**src/rtl/wheel_encoder_decoder_if.sv**
```systemverilog
// Encoder pins, clear strobe and measurement outputs of the wheel encoder reader.
// master drives the encoder and clear; slave is the decoder side.
interface wheel_encoder_decoder_if #(
    parameter int CNT_W = 16
);
    logic             encA;
    logic             encB;
    logic             clear;
    logic [CNT_W-1:0] position;
    logic [CNT_W-1:0] tick_count;
    logic             direction;
    logic [1:0]       measSpeed;
    logic             sample_valid;
    logic             quad_error;

    modport master (
        output encA,
        output encB,
        output clear,
        input  position,
        input  tick_count,
        input  direction,
        input  measSpeed,
        input  sample_valid,
        input  quad_error
    );

    modport slave (
        input  encA,
        input  encB,
        input  clear,
        output position,
        output tick_count,
        output direction,
        output measSpeed,
        output sample_valid,
        output quad_error
    );
endinterface

```
**src/rtl/wheel_encoder_decoder.sv**
```systemverilog
// Quadrature wheel-encoder reader: position count, per-window tick count,
// direction and a 2-bit speed code on the same scale as the drive command.
module wheel_encoder_decoder #(
    parameter int CNT_W         = 16,
    parameter int WINDOW_CYCLES = 10_000_000,
    parameter int THRESH1       = 50,
    parameter int THRESH2       = 150,
    parameter int THRESH3       = 300
) (
    input logic                    CLK100MHZ,
    input logic                    reset,
    wheel_encoder_decoder_if.slave bus
);
    localparam int WIN_W = $clog2(WINDOW_CYCLES);
    localparam int ACC_W = CNT_W + 1;

    localparam logic [WIN_W-1:0] WIN_LAST = WIN_W'(WINDOW_CYCLES - 1);

    localparam logic signed [ACC_W-1:0] ACC_MAX = {1'b0, {CNT_W{1'b1}}};
    localparam logic signed [ACC_W-1:0] ACC_MIN =
        {1'b1, {(CNT_W-1){1'b0}}, 1'b1};

    localparam logic signed [ACC_W+1:0] WIDE_MAX = {2'b00, ACC_MAX};
    localparam logic signed [ACC_W+1:0] WIDE_MIN = {2'b11, ACC_MIN};

    localparam logic [CNT_W-1:0] T1 = CNT_W'(THRESH1);
    localparam logic [CNT_W-1:0] T2 = CNT_W'(THRESH2);
    localparam logic [CNT_W-1:0] T3 = CNT_W'(THRESH3);

    logic aMeta;
    logic aSync;
    logic bMeta;
    logic bSync;
    logic aPrev;
    logic bPrev;

    logic [CNT_W-1:0]        posQ;
    logic signed [ACC_W-1:0] acc;
    logic [WIN_W-1:0]        winCnt;
    logic [CNT_W-1:0]        tickQ;
    logic                    dirQ;
    logic [1:0]              speedQ;
    logic                    validQ;
    logic                    errQ;

    logic signed [1:0]       step;
    logic                    illegal;
    logic signed [ACC_W+1:0] accWide;
    logic signed [ACC_W-1:0] accSat;
    logic [CNT_W-1:0]        tickNext;
    logic [1:0]              speedNext;
    logic                    winEnd;

    always_ff @(posedge CLK100MHZ or negedge reset) begin
        if (!reset) begin
            aMeta <= 1'b0;
            aSync <= 1'b0;
            bMeta <= 1'b0;
            bSync <= 1'b0;
            aPrev <= 1'b0;
            bPrev <= 1'b0;
        end else begin
            aMeta <= bus.encA;
            aSync <= aMeta;
            bMeta <= bus.encB;
            bSync <= bMeta;
            aPrev <= aSync;
            bPrev <= bSync;
        end
    end

    // Forward order is 00 -> 01 -> 11 -> 10 -> 00; both bits moving is illegal.
    always_comb begin
        step    = 2'sd0;
        illegal = 1'b0;
        unique case ({aPrev, bPrev, aSync, bSync})
            4'b0001, 4'b0111, 4'b1110, 4'b1000: step = 2'sd1;
            4'b0100, 4'b1101, 4'b1011, 4'b0010: step = -2'sd1;
            4'b0011, 4'b1100, 4'b0110, 4'b1001: illegal = 1'b1;
            default: step = 2'sd0;
        endcase
    end

    assign accWide = {{2{acc[ACC_W-1]}}, acc}
                   + {{ACC_W{step[1]}}, step};

    always_comb begin
        accSat = accWide[ACC_W-1:0];
        if (accWide > WIDE_MAX) begin
            accSat = ACC_MAX;
        end else if (accWide < WIDE_MIN) begin
            accSat = ACC_MIN;
        end
    end

    // accSat is bounded by +/-(2^CNT_W-1), so its magnitude fits CNT_W bits.
    assign tickNext = accSat[ACC_W-1] ? CNT_W'(-accSat) : CNT_W'(accSat);

    always_comb begin
        speedNext = 2'd3;
        if (tickNext < T1) begin
            speedNext = 2'd0;
        end else if (tickNext < T2) begin
            speedNext = 2'd1;
        end else if (tickNext < T3) begin
            speedNext = 2'd2;
        end
    end

    assign winEnd = (winCnt == WIN_LAST);

    always_ff @(posedge CLK100MHZ or negedge reset) begin
        if (!reset) begin
            posQ   <= '0;
            acc    <= '0;
            winCnt <= '0;
            tickQ  <= '0;
            dirQ   <= 1'b1;
            speedQ <= 2'd0;
            validQ <= 1'b0;
            errQ   <= 1'b0;
        end else begin
            validQ <= 1'b0;
            if (bus.clear) begin
                posQ   <= '0;
                acc    <= '0;
                winCnt <= '0;
                errQ   <= 1'b0;
            end else begin
                posQ <= posQ + CNT_W'(step);
                if (illegal) begin
                    errQ <= 1'b1;
                end
                if (winEnd) begin
                    winCnt <= '0;
                    acc    <= '0;
                    tickQ  <= tickNext;
                    speedQ <= speedNext;
                    validQ <= 1'b1;
                    if (accSat[ACC_W-1]) begin
                        dirQ <= 1'b0;
                    end else if (accSat != '0) begin
                        dirQ <= 1'b1;
                    end
                end else begin
                    winCnt <= winCnt + WIN_W'(1);
                    acc    <= accSat;
                end
            end
        end
    end

    assign bus.position     = posQ;
    assign bus.tick_count   = tickQ;
    assign bus.direction    = dirQ;
    assign bus.measSpeed    = speedQ;
    assign bus.sample_valid = validQ;
    assign bus.quad_error   = errQ;
endmodule
```
**src/flat_wrapper.sv**
```systemverilog
// flat-port wrapper written by rule: the top's interface ports become plain ports
module wheel_encoder_decoder_flat 
#(
    parameter int CNT_W         = 16,
    parameter int WINDOW_CYCLES = 10_000_000,
    parameter int THRESH1       = 50,
    parameter int THRESH2       = 150,
    parameter int THRESH3       = 300
)
  (CLK100MHZ, reset, bus_encA, bus_encB, bus_clear, bus_position, bus_tick_count, bus_direction, bus_measSpeed, bus_sample_valid, bus_quad_error);
  wheel_encoder_decoder_if #(.CNT_W(CNT_W)) bus_i ();
  input logic CLK100MHZ;
  input logic reset;
  input wire logic [$bits(bus_i.encA)-1:0] bus_encA;
  input wire logic [$bits(bus_i.encB)-1:0] bus_encB;
  input wire logic [$bits(bus_i.clear)-1:0] bus_clear;
  output wire logic [$bits(bus_i.position)-1:0] bus_position;
  output wire logic [$bits(bus_i.tick_count)-1:0] bus_tick_count;
  output wire logic [$bits(bus_i.direction)-1:0] bus_direction;
  output wire logic [$bits(bus_i.measSpeed)-1:0] bus_measSpeed;
  output wire logic [$bits(bus_i.sample_valid)-1:0] bus_sample_valid;
  output wire logic [$bits(bus_i.quad_error)-1:0] bus_quad_error;
  assign bus_i.encA = bus_encA;
  assign bus_i.encB = bus_encB;
  assign bus_i.clear = bus_clear;
  assign bus_position = bus_i.position;
  assign bus_tick_count = bus_i.tick_count;
  assign bus_direction = bus_i.direction;
  assign bus_measSpeed = bus_i.measSpeed;
  assign bus_sample_valid = bus_i.sample_valid;
  assign bus_quad_error = bus_i.quad_error;
  wheel_encoder_decoder #(.CNT_W(CNT_W), .WINDOW_CYCLES(WINDOW_CYCLES), .THRESH1(THRESH1), .THRESH2(THRESH2), .THRESH3(THRESH3)) u_core (.CLK100MHZ(CLK100MHZ), .reset(reset), .bus(bus_i));
endmodule
```
**config.mk**
```make
export PLATFORM = ihp-sg13g2
export DESIGN_NAME = wheel_encoder_decoder_flat
export DESIGN_NICKNAME = d
export VERILOG_FILES = /design/src/rtl/wheel_encoder_decoder_if.sv /design/src/rtl/wheel_encoder_decoder.sv /design/src/flat_wrapper.sv
export SDC_FILE = /design/constraint.sdc
export NUM_CORES = 1
export LEC_CHECK = 0
export CORE_ASPECT_RATIO = 1.2
export CORE_UTILIZATION = 36
export CTS_BUF_LIST = sg13g2_buf_4
export DETAILED_ROUTE_END_ITERATION = 10
export DONT_BUFFER_PORTS = 1
export PLACE_DENSITY = 0.5
export SLEW_MARGIN = 0
export SYNTH_ARGS = -nofsm -noshare
export SYNTH_HDL_FRONTEND = slang
export SYNTH_SLANG_ARGS = --single-unit
```
**constraint.sdc**
```tcl
create_clock -name CLK100MHZ -period 6.4 [get_ports CLK100MHZ]
set_input_delay 0.32 -clock CLK100MHZ [delete_from_list [all_inputs] [get_ports CLK100MHZ]]
set_output_delay 0.32 -clock CLK100MHZ [all_outputs]
set_load 0.01 [all_outputs]
```
Yosys cells after proc, flatten, opt, wreduce, memory -nomap -nowiden

Index checks and enable logic that the tools add are counted.

Register bits after elaboration: 84
Bits in latches: 0
Bits in writable memories: 0
ROM bits: 0
Input bits: 5
Output and inout port bits: 37
Logic and storage cells: 64
Memories: 0

Add/sub/neg operators: 4
Multiply operators: 0
Div/mod/pow operators: 0
$lt $le $gt $ge: 5
Eq/ne operators: 13
Shifts and indexed selects: 0
Mux-type cells: 19
Bitwise operators: 1
Reductions and logical operators: 8

Operators with widths:

| operator                                                        | count |
|---|---|
| 2-to-1 mux 17 bit                                               | 4 |
| 2-to-1 mux 24 bit                                               | 2 |
| 2-to-1 mux 16 bit                                               | 2 |
| adder 24 x 1 -> 24 bit, second input constant                   | 1 |
| == test 24 bit, second input constant                           | 1 |
| == test 4 bit, second input constant                            | 6 |
| greater-than comparator 19 x 17 -> 1 bit, second input constant | 1 |
| < comparator 19 x 17 -> 1 bit, second input constant            | 1 |
| adder 17 x 2 -> 18 bit                                          | 1 |
| nonzero test 17 bit                                             | 1 |
| adder 16 bit                                                    | 1 |
| < comparator 16 x 6 -> 1 bit, second input constant             | 1 |
| < comparator 16 x 8 -> 1 bit, second input constant             | 1 |
| < comparator 16 x 9 -> 1 bit, second input constant             | 1 |
| negator 16 bit                                                  | 1 |
| == test 4 x 3 -> 1 bit, second input constant                   | 3 |
| OR reduction 4 bit                                              | 3 |
| == test 4 x 2 -> 1 bit, second input constant                   | 2 |
| 2-to-1 mux 1 bit                                                | 8 |
| == test 4 x 1 -> 1 bit, second input constant                   | 1 |
| 2-to-1 mux 2 bit                                                | 2 |
| case mux 2 bit (2 select lines)                                 | 1 |
| nonzero test 2 bit                                              | 2 |
| AND reduction 3 bit                                             | 1 |
| other kinds (2)                                                 | 2 |

Longest topological paths before layout

Word-level depth: 13
Mapped depth: 16
Gate-level depth less buffers: 12

Least setup slack after synthesis

No wires, ideal clock.

Kind: register to register
Start point: register u_core.acc[3]
End point: register u_core.speedQ[1], in the netlist u_core.bus.measSpeed[1]
Library setup time: 0.128 ns
Data arrival time: 2.128 ns
Data required time: 6.272 ns
Slack: 4.144 ns
Cell stages (with the launch flop): 16
Path buffers: 3
Period minus slack after synthesis: 2.256 ns
Cell sequence: dfrbpq_1 > buf_8 > or3_1 > or4_1 > buf_4 > nor4_2 > mux2_1 > nand4_1 > or4_1 > buf_4 > o21ai_1 > or2_1 > a22oi_1 > or2_1 > nor4_2 > a22oi_1

Longest elaborated chain between the ends: 9
Elaborated cells between the ends (all ways): 11
Those cells by class: add/sub (2); order compare (4); mux (5)

Ends and longest elaborated chain:

| what                          | line                         | RTL |
|---|---|---|
| from (decl)                   | wheel_encoder_decoder.sv:38  | `logic signed [ACC_W-1:0] acc;` |
| from (signal assigned)        | wheel_encoder_decoder.sv:147 | `acc <= accSat;` |
| adder 17 x 2 -> 18 bit (*)    | wheel_encoder_decoder.sv:85  | `+ {{ACC_W{step[1]}}, step};` |
| < comparator 19 x 17 -> 1 bit | wheel_encoder_decoder.sv:91  | `end else if (accWide < WIDE_MIN) begin` |
| 2-to-1 mux 17 bit             | wheel_encoder_decoder.sv:91  |  |
| 2-to-1 mux 17 bit (*)         | wheel_encoder_decoder.sv:89  | `if (accWide > WIDE_MAX) begin` |
| negator 16 bit                | wheel_encoder_decoder.sv:97  | `assign tickNext = accSat[ACC_W-1] ? CNT_W'(-accSat) : CNT_W'(accSat);` |
| 2-to-1 mux 16 bit (*)         | wheel_encoder_decoder.sv:97  |  |
| < comparator 16 x 8 -> 1 bit  | wheel_encoder_decoder.sv:103 | `end else if (tickNext < T2) begin` |
| 2-to-1 mux 2 bit              | wheel_encoder_decoder.sv:103 |  |
| 2-to-1 mux 2 bit (*)          | wheel_encoder_decoder.sv:101 | `if (tickNext < T1) begin` |
| to (signal assigned)          | wheel_encoder_decoder.sv:138 | `speedQ <= speedNext;` |
| to (decl)                     | wheel_encoder_decoder.sv:42  | `logic [1:0] speedQ;` |

Every way passes the cells marked *; elsewhere a longest branch is shown, timed or not.
A chain may end at the register's enable or synchronous reset.

Final worst setup path

Start point: register u_core.aPrev
End point: register u_core.speedQ[0], in the netlist u_core.bus.measSpeed[0]

Longest elaborated chain between the ends: 13
Elaborated cells between the ends (all ways): 24
Those cells by class: add/sub (2); order compare (5); eq/ne (8); mux (7); reduce/logical (2)

Ends and longest elaborated chain:

| what                                                 | line                         | RTL |
|---|---|---|
| from (decl)                                          | wheel_encoder_decoder.sv:34  | `logic aPrev;` |
| from (signal assigned)                               | wheel_encoder_decoder.sv:67  | `aPrev <= aSync;` |
| == test 4 x 3 -> 1 bit, or another cell as far along | wheel_encoder_decoder.sv:76  | `unique case ({aPrev, bPrev, aSync, bSync})` |
| OR reduction 4 bit                                   | wheel_encoder_decoder.sv:76  |  |
| case mux 2 bit (2 select lines) (*)                  | wheel_encoder_decoder.sv:76  |  |
| adder 17 x 2 -> 18 bit (*)                           | wheel_encoder_decoder.sv:85  |  |
| < comparator 19 x 17 -> 1 bit                        | wheel_encoder_decoder.sv:91  |  |
| 2-to-1 mux 17 bit                                    | wheel_encoder_decoder.sv:91  |  |
| 2-to-1 mux 17 bit (*)                                | wheel_encoder_decoder.sv:89  |  |
| negator 16 bit                                       | wheel_encoder_decoder.sv:97  |  |
| 2-to-1 mux 16 bit (*)                                | wheel_encoder_decoder.sv:97  |  |
| < comparator 16 x 9 -> 1 bit                         | wheel_encoder_decoder.sv:105 | `end else if (tickNext < T3) begin` |
| 2-to-1 mux 1 bit                                     | wheel_encoder_decoder.sv:105 |  |
| 2-to-1 mux 2 bit                                     | wheel_encoder_decoder.sv:103 |  |
| 2-to-1 mux 2 bit (*)                                 | wheel_encoder_decoder.sv:101 |  |

Marks and branches as above.

==> metrics <==
outcome finished with violations; failing checks max-fanout violations; routing usage on Metal4 0.479%; max cap viols 0; Metal3 wire length 8.22 mm; average vias per placed instance 7.03; Placed Instances 622; Detailed Route WL 19.9 mm; Netlist Area Pre-Place 9940 µm²; Tcrit/Tclk final 44.2%; yosys synthesis warning count 1; Data required, critical path 6.57 ns; logic depth of the worst register-to-register path 12; Metal3 GRT Util 9.88%; gate count after technology mapping 650; peak per-stage delay on the critical path 0.50 ns; buffering stage count on the worst path with inverters included 0; count of input and output buffers 0; number of antenna-violating nets in the routed design 0; fraction of power consumed by combinational cells 45.7%; total count of max-transition violations in the final report 0; Synth Flop Type sg13g2_dfrbpq_1; critical path data arrival time 3.00 ns; Synth Net Count 655; Final #Nets 648; final count of negative-setup-slack endpoints 0; Post-Layout Inst Area 9980 µm²; setup repair after global routing missed its margin no; vertical die dimension 217 µm; initial DRC count 293; clock skew after layout 0.0122 ns; layout overhead on the synthesized area 0.402%; achievable clock frequency 0.354 GHz; DR pass1 iterations 4; Metal4 wire len 963 µm; peak ir drop on the vdd network 4830 µV; static leakage 1090 nW; clock tree buffer depth 2; reported net switching power 790 µW; total number of H-tree levels 4; proportion of synthesized chip area in sequential cells 41.4%; power share of the clock group 11.4%; synthesized area divided by synthesized cell count 15.3 µm²; cell family with most CP delay simple AND/OR/NAND/NOR gates; die width 187 µm; total cell area at the placement stage 9630 µm²; time the final worst path needs with I/O delays and setup 2.83 ns; Hold Path Depth 1; Routed WL per cell 30.4 µm; buffer type at the clock tree root sg13g2_buf_4; startpoint-to-endpoint class of the critical path reg -> reg; overflow left after global routing 0; Clk pin slew, worst setup/hold paths 0.06 ns; number of stages on the worst setup path 12; initial antenna violation count 0; DR DRC count 0; floorplan die area 40,500 µm²; critical path startpoint category flop; Skew-Pair Late Insertion Delay 0.31 ns; leading cell types in the layout, fill and taps excluded sg13g2_nor2_1 (89), sg13g2_dfrbpq_1 (84), sg13g2_nand2_1 (40); DP HPWL 14.9 mm; ports placed on the boundary 42; Max stage delay cell, worst path sg13g2_nand4_1; power density cells 207 nW/µm²; number of antenna repair diodes 0; switch share 38.2%; chain of cells forming the critical path xor2_1 > nand4_1 > nor2_1 > and3_1 > nor3_1 > or4_1 > o21ai_1 > or2_1 > a22oi_1 > or2_1 > nor4_2 > a22oi_1; Rel. slew slack 79.7%; Metal2 track utilization from global routing 17.2%; core area 26,900 µm²; transition time of the tightest slew-check pin 0.509 ns; class of the most critical hold timing path in -> reg; CTS tree done; floorplan row count 47; CP Capture Type flop; tap cells 0; Fin. Hold Viols 0; Power Total 2.06 mW; Most Crowded Layer GR Metal2; post-route non-filler standard cell count 653; pin count of the biggest net entering global routing 85; via count of the first global-routing pass 4,533; count of unique library cells instantiated by Yosys 31; fraction of final layout cells sized beyond drive strength 1 3.68%; via total after detailed routing 4,592; wire length of the first global-routing pass 31.1 mm; GR Util All Layers 6.72%; relative contribution of sequential cells to total power 42.9%; pins over their fanout limit 1; number of CTS-inserted buffers 17; initial core utilization 37.0%; most frequent standard cell in the layout excluding fill and tap cells sg13g2_nor2_1; weighted congestion at the end of routability-driven global placement 0.502; number of synthesized register bits 84; maximum fanout along the worst path 8; Clock Sinks 84; design internal power 1.27 mW; setup tns final 0 ns; wire length the detailed router placed on Metal2 10.7 mm
-- state kept, by name (all words and copies together), names as in the netlist, 2 cells and up --
register               count
u_core.bus.measSpeed       2
u_core.bus.position       16
u_core.winCnt             24
u_core.bus.tick_count     16
u_core.acc                17
-- worst paths after layout --
kind | slack [ns] | startpoint | to
max | 3.57 | u_core.aPrev$_DFF_PN0_ | u_core.bus.measSpeed[0]$_DFFE_PN0P_
min | 0.07 | bus_clear | u_core.bus.position[1]$_DFF_PN0_
max reg2reg | 3.57 | u_core.aPrev$_DFF_PN0_ | u_core.bus.measSpeed[0]$_DFFE_PN0P_
min reg2reg | 0.20 | u_core.bMeta$_DFF_PN0_ | u_core.bSync$_DFF_PN0_
max in group asynchronous | 6.23 | reset | u_core.aMeta$_DFF_PN0_
min in group asynchronous | 0.12 | reset | u_core.bus.position[1]$_DFF_PN0_
-- Yosys cell counts, drive strengths merged (7+ instances only) --
cell     n  share of area, %
nor2    90               6.6
and4     8               1.2
a221oi  10               1.5
a21oi   28               2.6
nand2b  13               1.2
inv     17              0.93
nand4   10               1.1
nand2   40               2.9
dfrbpq  84                41
xor2    30               4.4
and3    15               1.9
xnor2   36               5.3
nor3    25               2.3
o21ai   31               2.8
mux2    24               4.4
buf     52               4.8
nor2b   12               1.1
or3      7              0.89
or2     15               1.4
a22oi   18               2.0
and2    22               2.0
nand3   29               2.6
or4      7               1.0
nor4    17               2.5
-- layer usage --
metal / vias up / share of wire, %
Metal1: 2298 / -
Metal2: 2159 / 54
Metal3: 135 / 41
Metal4: 0 / 4.8
Metal5: - / 0
-- per-stage QoR --
stage	hold WS [ns]	setup slack, ns	util, %
floorplan	0.184	4.14	-
global placement	0.195	3.70	35.9
detailed placement	0.192	3.64	35.9
CTS	0.0188	3.60	37.0
global route	0.0192	3.35	37.1
finish	0.0669	3.57	37.1
-- kinds of logic after synthesis --
| group | count (synthesis) | synth area share, % |
|---|---|---|
| compound gates | 93 | 9.58 |
| flops | 84 | 41.4 |
| mux | 24 | 4.38 |
| simple gates | 314 | 29.2 |
| buf+inv | 69 | 5.75 |
| xor+xnor | 66 | 9.64 |
-- repair_timing --
item	in CTS	in global routing
hold buffers	0	2
hold endpoints to repair	0	2
setup buffers	0	0
gates resized for setup	0	0
-- area by class of cell --
type | instances | area, µm²
fill | 1720 | 16900
multi-input combinational | 497 | 5250
sequential | 84 | 4120
clock buffer | 17 | 247
timing repair buffer | 26 | 207
inverter | 17 | 92.5
clock inverter | 12 | 65.3
-- power by group through the flow --
stage / registers, mW / logic (mW) / clock network, mW
floorplan: 0.846 / 0.784 / 0
global placement: 0.897 / 0.936 / 0
detailed placement: 0.896 / 0.929 / 0
CTS: 0.886 / 0.933 / 0.246
global route: 0.895 / 1.04 / 0.267
finish: 0.885 / 0.944 / 0.236
No activity file was read; power rests on OpenSTA's default activity.
